==> config.mk <==
export PLATFORM = asap7
export DESIGN_NAME = sfx_player
export DESIGN_NICKNAME = d
export VERILOG_FILES = /design/src/rtl/sfx_pkg.sv /design/src/rtl/sfx_tone_gen.sv /design/src/rtl/sfx_player.sv
export SDC_FILE = /design/constraint.sdc
export NUM_CORES = 1
export LEC_CHECK = 0
export BUFFER_PORTS_ARGS = -buffer_cell BUFx2_ASAP7_75t_R
export CAP_MARGIN = 10
export CORE_UTILIZATION = 39
export CORNER = TC
export DETAILED_ROUTE_END_ITERATION = 8
export HOLD_SLACK_MARGIN = 12.0
export PLACE_DENSITY = 0.7
export SETUP_SLACK_MARGIN = 40.0
export SKIP_CTS_REPAIR_TIMING = 1
export SLEW_MARGIN = 15
export SYNTH_ARGS = -nofsm -noshare
export SYNTH_HDL_FRONTEND = slang
export SYNTH_SLANG_ARGS = --single-unit
==> constraint.sdc <==
# times in ps, capacitances in fF
create_clock -name clk -period 380 [get_ports clk]
set_clock_uncertainty 10 [all_clocks]
set_input_delay 57 -clock clk [delete_from_list [all_inputs] [get_ports clk]]
set_output_delay 57 -clock clk [all_outputs]
set_load 5 [all_outputs]
==> src/rtl/sfx_pkg.sv <==
// Shared types and helpers for the pong sound-effect player.
// Pong effect presets live here so the board top can wire them into sfx_player.
package sfx_pkg;

   typedef enum logic [0:0] {
      IDLE = 1'b0,
      PLAY = 1'b1
   } state_e;

   typedef struct packed {
      logic       vld;
      logic [7:0] idx;
   } prio_t;

   localparam int unsigned HIT_HP    = 32'd12499;
   localparam int unsigned HIT_DUR   = 32'd2_500_000;
   localparam int unsigned WALL_HP   = 32'd24999;
   localparam int unsigned WALL_DUR  = 32'd2_500_000;
   localparam int unsigned SCORE_HP  = 32'd49999;
   localparam int unsigned SCORE_DUR = 32'd5_000_000;

   // Lowest set bit wins; index 0 is the highest priority.
   function automatic prio_t prio_sel(input logic [31:0] req);
      prio_t r;
      r.vld = 1'b0;
      r.idx = 8'd0;
      for (int i = 31; i >= 0; i--) begin
         if (req[i]) begin
            r.vld = 1'b1;
            r.idx = 8'(i);
         end
      end
      return r;
   endfunction

endpackage

==> src/rtl/sfx_tone_gen.sv <==
// Square-wave generator: latches a half-period on load and toggles the wave
// every hp+1 cycles while run is high.
module sfx_tone_gen
   import sfx_pkg::*;
#(
   parameter int HP_W = 16
) (
   input  logic            clk,
   input  logic            rst,
   input  logic            load_i,
   input  logic [HP_W-1:0] hp_in_i,
   input  logic            run_i,
   output logic            wave_o
);

   logic [HP_W-1:0] hp_q, hp_d;
   logic [HP_W-1:0] tone_cnt_q, tone_cnt_d;
   logic            wave_q, wave_d;

   // Next-state: load restarts the phase, run advances it.
   always_comb begin
      hp_d       = hp_q;
      tone_cnt_d = tone_cnt_q;
      wave_d     = wave_q;
      if (load_i) begin
         hp_d       = hp_in_i;
         tone_cnt_d = {HP_W{1'b0}};
         wave_d     = 1'b0;
      end else if (run_i) begin
         if (tone_cnt_q == hp_q) begin
            tone_cnt_d = {HP_W{1'b0}};
            wave_d     = ~wave_q;
         end else begin
            tone_cnt_d = tone_cnt_q + HP_W'(1);
         end
      end else begin
         wave_d = wave_q;
      end
   end

   // State registers.
   always_ff @(posedge clk) begin
      if (rst) begin
         hp_q       <= {HP_W{1'b0}};
         tone_cnt_q <= {HP_W{1'b0}};
         wave_q     <= 1'b0;
      end else begin
         hp_q       <= hp_d;
         tone_cnt_q <= tone_cnt_d;
         wave_q     <= wave_d;
      end
   end

   assign wave_o = wave_q;

endmodule

==> src/rtl/sfx_player.sv <==
// Multi-effect square-wave player with fixed-priority preemption.
// Define SFX_QUEUE_EN to add a one-deep pending slot for lower-priority triggers.
module sfx_player
   import sfx_pkg::*;
#(
   parameter int NUM_FX = 4,
   parameter int HP_W   = 16,
   parameter int DUR_W  = 23,
   parameter int ID_W   = 2
) (
   input  logic                    clk,
   input  logic                    rst,
   input  logic [NUM_FX-1:0]       trig_i,
   input  logic [NUM_FX*HP_W-1:0]  half_period_i,
   input  logic [NUM_FX*DUR_W-1:0] duration_i,
   output logic                    aud_pwm_o,
   output logic                    aud_sd_o,
   output logic                    busy_o,
   output logic [ID_W-1:0]         active_id_o,
   output logic                    done_o
);

   state_e            state_q, state_d;
   logic [NUM_FX-1:0] trig_q;
   logic [DUR_W-1:0]  dur_cnt_q, dur_cnt_d;
   logic [ID_W-1:0]   active_id_q, active_id_d;
   logic              done_q, done_d;

   logic [NUM_FX-1:0] edge_s;
   prio_t             sel_s;
   logic              expire_s;
   logic              start_s;
   logic [7:0]        start_idx_s;
   logic [HP_W-1:0]   hp_sel_s;
   logic [DUR_W-1:0]  dur_sel_s;
   logic              busy_s;
   logic              wave_s;

`ifdef SFX_QUEUE_EN
   logic              pend_vld_q, pend_vld_d;
   logic [ID_W-1:0]   pend_id_q, pend_id_d;
`endif

   // Edge detect, arbitration and start decision.
   always_comb begin
      edge_s      = trig_i & ~trig_q;
      sel_s       = prio_sel(32'(edge_s));
      expire_s    = (state_q == PLAY) && (dur_cnt_q == DUR_W'(1));
      start_s     = 1'b0;
      start_idx_s = sel_s.idx;
`ifdef SFX_QUEUE_EN
      pend_vld_d  = pend_vld_q;
      pend_id_d   = pend_id_q;
`endif
      // A finished tone accepts any trigger; a running one only equal-or-higher priority.
      if (sel_s.vld && ((state_q == IDLE) || expire_s || (sel_s.idx <= 8'(active_id_q)))) begin
         start_s = 1'b1;
      end
`ifdef SFX_QUEUE_EN
      else if (sel_s.vld) begin
         if (!pend_vld_q || (sel_s.idx < 8'(pend_id_q))) begin
            pend_vld_d = 1'b1;
            pend_id_d  = ID_W'(sel_s.idx);
         end else begin
            pend_vld_d = pend_vld_q;
         end
      end else if (expire_s && pend_vld_q) begin
         start_s     = 1'b1;
         start_idx_s = 8'(pend_id_q);
         pend_vld_d  = 1'b0;
      end
`endif
      else begin
         start_s = 1'b0;
      end
      hp_sel_s  = half_period_i[start_idx_s*HP_W +: HP_W];
      dur_sel_s = duration_i[start_idx_s*DUR_W +: DUR_W];
   end

   // Next-state for the IDLE/PLAY controller and duration counter.
   always_comb begin
      state_d     = state_q;
      dur_cnt_d   = dur_cnt_q;
      active_id_d = active_id_q;
      done_d      = 1'b0;
      case (state_q)
         IDLE: begin
            if (start_s) begin
               state_d = PLAY;
            end else begin
               state_d = IDLE;
            end
         end
         PLAY: begin
            done_d    = expire_s;
            dur_cnt_d = dur_cnt_q - DUR_W'(1);
            if (start_s) begin
               state_d = PLAY;
            end else if (expire_s) begin
               state_d = IDLE;
            end else begin
               state_d = PLAY;
            end
         end
         default: begin
            state_d = IDLE;
         end
      endcase
      if (start_s) begin
         dur_cnt_d   = (dur_sel_s == {DUR_W{1'b0}}) ? DUR_W'(1) : dur_sel_s;
         active_id_d = ID_W'(start_idx_s);
      end else begin
         active_id_d = active_id_q;
      end
   end

   // Controller registers.
   always_ff @(posedge clk) begin
      if (rst) begin
         state_q     <= IDLE;
         trig_q      <= {NUM_FX{1'b0}};
         dur_cnt_q   <= {DUR_W{1'b0}};
         active_id_q <= {ID_W{1'b0}};
         done_q      <= 1'b0;
      end else begin
         state_q     <= state_d;
         trig_q      <= trig_i;
         dur_cnt_q   <= dur_cnt_d;
         active_id_q <= active_id_d;
         done_q      <= done_d;
      end
   end

`ifdef SFX_QUEUE_EN
   // Pending-slot registers.
   always_ff @(posedge clk) begin
      if (rst) begin
         pend_vld_q <= 1'b0;
         pend_id_q  <= {ID_W{1'b0}};
      end else begin
         pend_vld_q <= pend_vld_d;
         pend_id_q  <= pend_id_d;
      end
   end
`endif

   assign busy_s = (state_q == PLAY);

   sfx_tone_gen #(
      .HP_W (HP_W)
   ) u_tone (
      .clk     (clk),
      .rst     (rst),
      .load_i  (start_s),
      .hp_in_i (hp_sel_s),
      .run_i   (busy_s),
      .wave_o  (wave_s)
   );

   assign aud_pwm_o   = wave_s & busy_s;
   assign aud_sd_o    = busy_s;
   assign busy_o      = busy_s;
   assign active_id_o = active_id_q;
   assign done_o      = done_q;

endmodule

Yosys cells after proc, flatten, opt, wreduce, memory -nomap -nowiden

Cells that the tools add are included.
Widths: inputs -> output; s select.

Output and inout port bits: 6
Bits in latches: 0
Memories: 0
RAM bits: 0
Logic and storage cells: 43
Register bits: 64
Bits in read-only memories: 0

Reductions and logical operators: 9
Eq/ne operators: 2
Mux-type cells: 13
Div/mod/pow operators: 0
Shift-type cells: 2
Order comparisons: 1
Add/subtract/negate cells: 2
Bitwise logic cells: 5
$mul: 1

Operators with widths:

| operator              | count |
|---|---|
| $shiftx 92x14->23     | 1 |
| $mux 23               | 3 |
| $shiftx 64x13->16     | 1 |
| $mux 9                | 4 |
| $eq 23x1->1 const B   | 1 |
| $logic_not 23->1      | 1 |
| $sub 23x1->23 const B | 1 |
| $add 16x1->16 const B | 1 |
| $eq 16x16->1          | 1 |
| $mux 16               | 1 |
| $mul 8x5->13 const B  | 1 |
| $le 8x2->1            | 1 |
| $and 4x4->4           | 1 |
| $mux 1                | 4 |
| $not 4->4             | 1 |
| $reduce_or 2->1       | 2 |
| $logic_and 1x1->1     | 2 |
| $logic_or 1x1->1      | 2 |
| $not 1->1             | 2 |
| $pmux 1 s2            | 1 |
| $reduce_and 2->1      | 1 |
| $reduce_bool 2->1     | 1 |
| $and 1x1->1           | 1 |

Depth between registers and ports, before layout

Gate-level depths: netlist (run 1).

Depth after elaboration: 12
Mapped depth: 10

Modules after synthesis

From an unflattened synthesis (run 1), not the netlist that was laid out.

Cells, all modules: 623
Area total of the unflattened synthesis: 76.122 µm²

By module, submodules not included:

| module       | cells an instance | times used | sequential area each (µm²) | area an instance (µm²) |
|---|---|---|---|---|
| sfx_player   | 454               | 1          | 9.040                      | 52.401 |
| sfx_tone_gen | 169               | 1          | 9.623                      | 23.722 |

Worst setup path before layout (run 1)

OpenSTA, ideal clock, no wires.

Path kind: reg2reg
Start: register state_q (netlist: aud_sd_o)
End: register u_tone.tone_cnt_q[15]
Data required time: 352.7 ps
Arrival: 366.7 ps
Setup slack: -14.0 ps
Cell stages (with the launch flop): 9
Library setup time: 17.3 ps
Path buffers: 1
Cells stage by stage: DFFHQNx1 BUFx4f OR5x1 OR3x1 OR5x1 OR3x1 OR4x1 XOR2x2 AND2x2

Cells in the longest elaborated chain, start to end: 6
Elaborated cells between the ends (all ways): 7
Those cells by class: 1 x mux; 1 x bitwise; 5 x reduce/logical

RTL lines:

| item                                                  | line               | text |
|---|---|---|
| from (decl)                                           | sfx_player.sv:23   | `state_e state_q, state_d;` |
| from (signal assigned)                                | sfx_player.sv:126  | `state_q <= state_d;` |
| $logic_and 1x1->1 / $not 1->1 (equally long branches) | n/a                |  |
| $logic_or 1x1->1 (2 in a row)                         | sfx_player.sv:56   | `if (sel_s.vld && ((state_q == IDLE) \|\| expire_s \|\| (sel_s.idx <= 8'(active_id_q)))) begin` |
| $logic_and 1x1->1                                     | sfx_player.sv:56   |  |
| $mux 1                                                | sfx_player.sv:56   |  |
| $reduce_or 2->1 (no line)                             | n/a                |  |
| to (signal assigned)                                  | sfx_tone_gen.sv:45 | `tone_cnt_q <= {HP_W{1'b0}};` |
| to (signal assigned)                                  | sfx_tone_gen.sv:49 | `tone_cnt_q <= tone_cnt_d;` |
| to (decl)                                             | sfx_tone_gen.sv:17 | `logic [HP_W-1:0] tone_cnt_q, tone_cnt_d;` |

Several ways; a longest one is shown, not always the timed one.
A chain may end at the register's enable or synchronous reset.

Worst setup path after layout (run 1)

Start: register trig_q[1]
End: register dur_cnt_q[0]

Cells in the longest elaborated chain, start to end: 9
Elaborated cells between the ends (all ways): 14
Those cells by class: 1 x mul; 1 x order compare; 1 x shift; 5 x mux; 2 x bitwise; 4 x reduce/logical

RTL lines:

| item                                                         | line                                | text |
|---|---|---|
| from (decl)                                                  | sfx_player.sv:24                    | `logic [NUM_FX-1:0] trig_q;` |
| from (signal assigned)                                       | sfx_player.sv:121                   | `trig_q <= {NUM_FX{1'b0}};` |
| from (signal assigned)                                       | sfx_player.sv:127                   | `trig_q <= trig_i;` |
| $not 4->4 (*)                                                | sfx_player.sv:46                    | `edge_s = trig_i & ~trig_q;` |
| $and 4x4->4 (*)                                              | sfx_player.sv:46                    |  |
| $mux 9 (*) (2 in a row)                                      | sfx_pkg.sv:28                       | `if (req[i]) begin` |
| $mul 8x5->13 / $le 8x2->1 (equally long branches)            | sfx_player.sv:77, sfx_player.sv:56  |  |
| $shiftx 92x14->23 / $logic_or 1x1->1 (equally long branches) | sfx_player.sv:77, sfx_player.sv:56  |  |
| $logic_not 23->1 / $logic_and 1x1->1 (equally long branches) | sfx_player.sv:110, sfx_player.sv:56 |  |
| $mux 23 / $mux 1 (equally long branches)                     | sfx_player.sv:110, sfx_player.sv:56 |  |
| $mux 23 / $reduce_bool 2->1 (equally long branches)          | n/a                                 |  |
| to (signal assigned)                                         | sfx_player.sv:122                   | `dur_cnt_q <= {DUR_W{1'b0}};` |
| to (signal assigned)                                         | sfx_player.sv:128                   | `dur_cnt_q <= dur_cnt_d;` |
| to (decl)                                                    | sfx_player.sv:25                    | `logic [DUR_W-1:0] dur_cnt_q, dur_cnt_d;` |

Every way passes the cells marked *; elsewhere a longest branch is shown, timed or not.

==> results.md, run 1 <==
- Status: finished, final reports clean
- Die width: 15.51 um
- WHS: 24.94 ps
- Yosys cell types: 29
- Cell Area, Synth: 71.21 um2
- Cells after DPL: 824
- FF-to-FF Start: trig_q[1]$_SDFF_PP0_
- Crit start category: flip-flop
- Yosys top cell by area: DFFHQNx1
- Post-DP HPWL: 1467 um
- Critical path capture point type: flip-flop
- Ys async rst share: 0%
- XOR/XNOR share of the synthesized area: 8.784%
- Die area: 240.6 um2
- Clock sink total: 64
- Vias in the first global route: 6231
- Fin cells: 867
- Antenna Violating Nets Remaining: 0
- Layout area overhead: 27.76%
- Total core area: 177.9 um2
- Static Leakage: 79.78 nW
- Global placer's final weighted congestion: 0.5681
- Hold Path Class: in2reg
- Layout cell share with drive strength beyond 1: 54.10%
- Reg clk slew, reported paths: 22 ps
- Max Buffers Root-to-Sink: 2
- Syn_nets: 749
- Synth top cells by count: AND3x1, DFFHQNx1, AND2x2
- Worst Hold End: active_id_o[1]$_SDFFE_PP0P_
- Root Driver: BUFx4
- Diode count: 0
- FF-to-FF End: dur_cnt_q[0]$_SDFFE_PP0P_
- RSZ-0062 raised after global routing: yes
- Final setup viols: 0
- Synth warn: 1
- Initial DRC count: 239
- Final Slew Violations: 0
- Post-Route WL: 1978 um
- Mapped Cells: 587
- Largest net degree at the start of global routing: 53
- Clock Latency Late Sink: 62 ps
- Hold Startpoint: rst
- PwrDens: 7930 nW/um2
- Final instance area: 90.98 um2
- Peak VDD IR: 2.870 mV
- Starting density of the core: 40.03%
- WHS Path Cells: 3
- First-pass GRT wire length: 2907 um
- Reg-to-reg setup timing slack: 30 ps
- TritonCTS Buffers: 9
- Critical path class: reg2reg
- DIE HEIGHT: 15.51 um
- CTS tree: built
- CP max FO: 20
- Max-slew headroom: 49.76%
- IO Count: 168
- Final worst path period share: 92.09%
- Yosys reg bits: 64
- Core Util, Final: 51.14%
- Area contributors post-synth: DFFHQNx1, AND3x1, AND4x1
- Max Clk Rate: 2.858 GHz
- CP Data Required Time: 420 ps
- FP Rows: 49
- Vias/cell: 7.682
- DP Area: 85.10 um2
- Largest family of logic cells by synthesized area: simple AND/OR/NAND/NOR gates
- Sequential area share after synthesis: 26.21%
- Top cell type's share of synthesized area: 26.21%
- WP data arrival: 390 ps
- Final Hold Viols: 0
- GRT overflow: 0
- R2R depth: 8
- Residual DRC: 0
- Slew @ Worst Pin: 160.8 ps
- Post-synthesis adder-cell area fraction: 0%
- Post-synthesis simple-gate area fraction: 37.53%
- Most common cell in the netlist: AND3x1
- DRT Pass-1 Iters: 5
- Final min period: 349.9 ps
- Post-synthesis compound-gate area fraction: 21.33%
- Fin nets: 926
- H-tree levels: 3
- Total GRT Usage: 9.175%
- WL/cell: 2.281 um
- Via Count: 6660
- Mean Syn Cell Area: 0.1213 um2
- Max-cap violations: 0
- Ys flop type: DFFHQNx1
- Port bufs: 167
==> cell type report <==
class | count | area, um2
timing repair buffer | 215 | 17.16
clock buffer | 15 | 2.435
tap | 98 | 2.858
fill | 908 | 86.91
multi-input combinational | 465 | 49.38
inverter | 9 | 0.4082
clock inverter | 1 | 0.07290
sequential | 64 | 18.66
==> state kept, by name, summed over array words and instances (netlist names) <==
register	cells
u_tone.tone_cnt_q	16
active_id_o	2
trig_q	4
u_tone.wave_o	1
done_o	1
dur_cnt_q	23
aud_sd_o	1
u_tone.hp_q	16
==> kinds of logic (layout without fill, tap and decap cells) <==
| group | count (synthesis) | in the layout |
|---|---|---|
| flip-flops | 64 | 64 |
| AO/OA/AOI/OAI | 132 | 134 |
| XOR/XNOR | 39 | 39 |
| buffers and inverters | 63 | 240 |
| AND/OR/NAND/NOR | 289 | 292 |
==> cell usage in the layout (no fill, tap or decap), types with 2 or more instances in the layout <==
cell        n
AND2x2     61
AND3x1     84
AND4x1     53
AND4x2      2
AND5x1      2
AO21x1     39
AO221x1    16
AOI211x1    2
AOI21x1     3
AOI22x1     3
BUFx10      4
BUFx2     171
BUFx24      2
BUFx3      30
BUFx4       9
BUFx4f      5
BUFx6f      9
DFFHQNx1   64
INVx1       8
NAND2x1    28
NAND2x2     5
NOR2x1      4
NOR3x2      2
OA211x2    40
OA21x2     19
OA31x2      3
OAI21x1     4
OR2x2       8
OR3x1      10
OR4x1      29
OR5x1       3
XNOR2x2    34
XOR2x2      5
==> per-layer routing <==
layer | routed length, um | vias to the layer above | global-route usage (%)
M5 | 152 | 0 | 4.926
M1 | - | 2557 | -
M7 | 0 | - | 0
M6 | 0 | 0 | 0
M2 | 721 | 3412 | 20.50
M4 | 227 | 139 | 2.987
M3 | 876 | 552 | 16.72
==> critical path, stage by stage, from the launching register on <==
cell and delay [ps]:
DFFHQNx1 68, AND2x2 35, AOI21x1 17, BUFx6f 29, OA211x2 35, OR4x1 43, OR4x1 40, OR4x1 43
OAI21x1 15
==> per-stage QoR <==
stage          setup TNS [ps]  setup WS, ps  power (mW)
2_1_floorplan          -5.384        -5.384      0.4567
3_3_place_gp                0         8.157      0.5036
3_5_place_dp                0         2.691      0.5056
4_1_cts                     0         15.33      0.7028
5_1_grt                     0         24.90      0.7405
6_report                    0         30.06      0.7215
==> report_power, final <==
group          internal [mW]  leakage, nW  switching [mW]
Sequential             0.225         14.4          0.0165
Clock                  0.127         3.47          0.0761
Combinational          0.160         61.9           0.117
Total                  0.512         79.8           0.209
==> how the worst max path moves through the flow <==
stage,to,from,depth (start not counted),slack (ps)
after floorplan,u_tone.tone_cnt_q[15]$_SDFFE_PP0P_,u_tone.tone_cnt_q[1]$_SDFFE_PP0P_,7,-5
after detailed placement,dur_cnt_q[0]$_SDFFE_PP0P_,trig_i[2],8,3
final,dur_cnt_q[0]$_SDFFE_PP0P_,trig_q[1]$_SDFF_PP0_,8,30
after CTS,u_tone.hp_q[12]$_SDFFE_PP0P_,trig_q[2]$_SDFF_PP0_,8,15
after global placement,dur_cnt_q[0]$_SDFFE_PP0P_,trig_i[2],8,8
after global routing,dur_cnt_q[0]$_SDFFE_PP0P_,trig_q[1]$_SDFF_PP0_,8,25
No activity file was read; power rests on OpenSTA's default activity.
==> inputs of run 2 (changes only) <==
--- a/config.mk
+++ b/config.mk
@@ -7,12 +7,11 @@
 export LEC_CHECK = 0
 export BUFFER_PORTS_ARGS = -buffer_cell BUFx2_ASAP7_75t_R
 export CAP_MARGIN = 10
-export CORE_UTILIZATION = 39
+export CORE_UTILIZATION = 40
 export CORNER = TC
 export DETAILED_ROUTE_END_ITERATION = 8
 export HOLD_SLACK_MARGIN = 12.0
-export PLACE_DENSITY = 0.7
-export SETUP_SLACK_MARGIN = 40.0
+export PLACE_DENSITY = 0.72
 export SKIP_CTS_REPAIR_TIMING = 1
 export SLEW_MARGIN = 15
 export SYNTH_ARGS = -nofsm -noshare
==> run 2 against run 1 <==
- routed wire length shrank 5.5%
- flip-flop and latch count unchanged
- register-to-register slack worse by 16 ps
- first-iteration DRC count is 0.84% higher
- utilization fell by 0.95 points
- power is 1.8% lower
- non-clock buffer count fell by 16
- sequential share of layout area up 0.64 points
- cell count shrank 2.4%
- clock power barely moved
- final area fell by 3.0%
- setup slack got worse by 16 ps
==> results.md, run 2 (synthesized netlist as in run 1, its figures left out) <==
- WHS: 16.84 ps (was 24.94 ps)
- Final setup viols: 0 (unchanged)
- Largest regs: dur_cnt_q x23, u_tone.hp_q x16, u_tone.tone_cnt_q x16 (unchanged)
- CP max FO: 35 (was 20)
- Max-cap violations: 0 (unchanged)
- Total power: 0.7082 mW (was 0.7215 mW)
- Final Slew Violations: 0 (unchanged)
- Antenna Violating Nets Remaining: 0 (unchanged)
- Slew @ Worst Pin: 162.0 ps (was 160.8 ps)
- Die area: 235.4 um2 (was 240.6 um2)
- First-pass GRT wire length: 2875 um (was 2907 um)
- PwrDens: 8029 nW/um2 (was 7930 nW/um2)
- Final min period: 366.1 ps (was 349.9 ps)
- Largest reg by FF count: dur_cnt_q (unchanged)
- Vias in the first global route: 6191 (was 6231)
- Leading cell type in the layout, fill and taps excluded: BUFx2 (unchanged)
- Peak VDD IR: 2.212 mV (was 2.870 mV)
- Post-Route WL: 1869 um (was 1978 um)
- Max-slew headroom: 49.38% (was 49.76%)
- Max reg flops: 23 (unchanged)
- FP Rows: 49 (unchanged)
- Post-DP HPWL: 1474 um (was 1467 um)
- IO Count: 168 (unchanged)
- Static Leakage: 76.43 nW (was 79.78 nW)
- Clock Latency Late Sink: 63 ps (was 62 ps)
- Total core area: 175.7 um2 (was 177.9 um2)
- Sequential cell area: 18.66 um2 (unchanged)
- Residual DRC: 0 (unchanged)
- Final Hold Viols: 0 (unchanged)
- Root Driver: BUFx4 (unchanged)
- Max Clk Rate: 2.732 GHz (was 2.858 GHz)
- H-tree levels: 3 (unchanged)
- DP Area: 85.37 um2 (was 85.10 um2)
- Port bufs: 167 (unchanged)
- Largest net degree at the start of global routing: 50 (was 53)
- Starting density of the core: 40.52% (was 40.03%)
- Final worst path period share: 96.34% (was 92.09%)
- Most frequent cells in the layout: BUFx2, AND3x1, DFFHQNx1 (unchanged)
- DRT Pass-1 Iters: 4 (was 5)
- Via Count: 6449 (was 6660)
- Footprint of the multi-input gates: 48.19 um2 (was 49.38 um2)
- Die width: 15.34 um (was 15.51 um)
- Clock sink total: 64 (unchanged)
- Final instance area: 88.21 um2 (was 90.98 um2)
- Total GRT Usage: 9.535% (was 9.175%)
- Diode count: 0 (unchanged)
- Reg clk slew, reported paths: 22 ps (about the same)
- TritonCTS Buffers: 9 (unchanged)
- Critical path capture point type: flip-flop (unchanged)
- DIE HEIGHT: 15.34 um (was 15.51 um)
- Layout cell share with drive strength beyond 1: 52.01% (was 54.10%)
- CP peak stage delay: 65 ps (was 68 ps)
- Fin Setup TNS: 0 ps (unchanged)
- Crit start category: flip-flop (unchanged)
- GRT overflow: 0 (unchanged)
- CTS tree: built (unchanged)
- RSZ-0062 raised after global routing: no (was yes)
- Filler Cell Count: 914 (was 908)
- Max Buffers Root-to-Sink: 2 (unchanged)
- Most frequent CP cell: BUFx6f (was OR4x1)
- Initial DRC count: 241 (was 239)
- Critical path class: reg2reg (unchanged)
- CP Data Required Time: 420 ps (about the same)
- CP Cell Sequence: AND2x2 -> AO21x2 -> BUFx6f -> NAND2x1 -> BUFx6f -> AOI211x1 -> OR3x1 -> OA21x2 -> OAI21x1 (was AND2x2 -> AOI21x1 -> BUFx6f -> OA211x2 -> OR4x1 -> OR4x1 -> OR4x1 -> OAI21x1)
- Hold Path Class: in2reg (unchanged)
- Fin nets: 905 (was 926)
- Global placer's final weighted congestion: 0.5758 (was 0.5681)
- Status: finished, final reports clean (unchanged)
- Layout area overhead: 23.87% (was 27.76%)
- Vias/cell: 7.623 (was 7.682)
- WL/cell: 2.209 um (was 2.281 um)
- WP data arrival: 406 ps (was 390 ps)
- Slowest stage cell, crit path: DFFHQNx1 (unchanged)
==> run 2: cell types whose count changed in the layout (fill, tap and decap cells not counted), moves of 3 or more <==
cell / before / now
NAND2x2: 5 / 0
BUFx4f: 5 / 0
BUFx3: 30 / 17
NAND2x1: 28 / 31
==> run 2: metrics by stage <==
stage / worst slack [ps] / cells / util, %
5_1_grt: 0.7682 / 846 / 50.19
3_5_place_dp: 1.396 / 826 / 48.57
6_report: 13.92 / 846 / 50.19
2_1_floorplan: -5.737 / 587 / -
3_3_place_gp: 2.762 / 826 / 48.57
4_1_cts: 17.02 / 842 / 50.02
==> run 2: path summary, 6_finish.rpt <==
path | cells past startpoint | to | from | slack (ps)
max | 9 | dur_cnt_q[0]$_SDFFE_PP0P_ | trig_q[1]$_SDFF_PP0_ | 14
min | 3 | active_id_o[1]$_SDFFE_PP0P_ | rst | 17
max reg2reg | 9 | dur_cnt_q[0]$_SDFFE_PP0P_ | trig_q[1]$_SDFF_PP0_ | 14
min reg2reg | 2 | u_tone.tone_cnt_q[5]$_SDFFE_PP0P_ | u_tone.tone_cnt_q[5]$_SDFFE_PP0P_ | 63
==> run 2: layer usage <==
layer	wire length [um]	track usage [%]	vias to the layer above	share of wire (%)
M1	-	-	2509	-
M2	689	21.51	3305	37
M3	854	17.98	501	46
M4	203	3.646	132	11
M5	122	3.561	2	6.5
M6	0	0	0	0
M7	0	0	-	0
==> run 2: where the power goes <==
group	internal, mW	switching [mW]
registers	0.225	0.0175
clock network	0.131	0.0746
logic	0.151	0.109
==> run 2: layout make-up <==
cell class,count,area share (%)
Inverter,9,0.4463
Clock inverter,1,0.08264
Multi-Input combinational cell,460,54.63
Clock buffer,15,2.810
Sequential cell,64,21.16
Timing Repair Buffer,199,17.64
Tap cell,98,3.240
==> run 2: worst max-delay path, delay by kind of cell, from the launching register on <==
family	cells	cell delay, ps
buffers and inverters	2	69
AND/OR/NAND/NOR	3	86
flip-flops	1	65
AO/OA/AOI/OAI	4	118
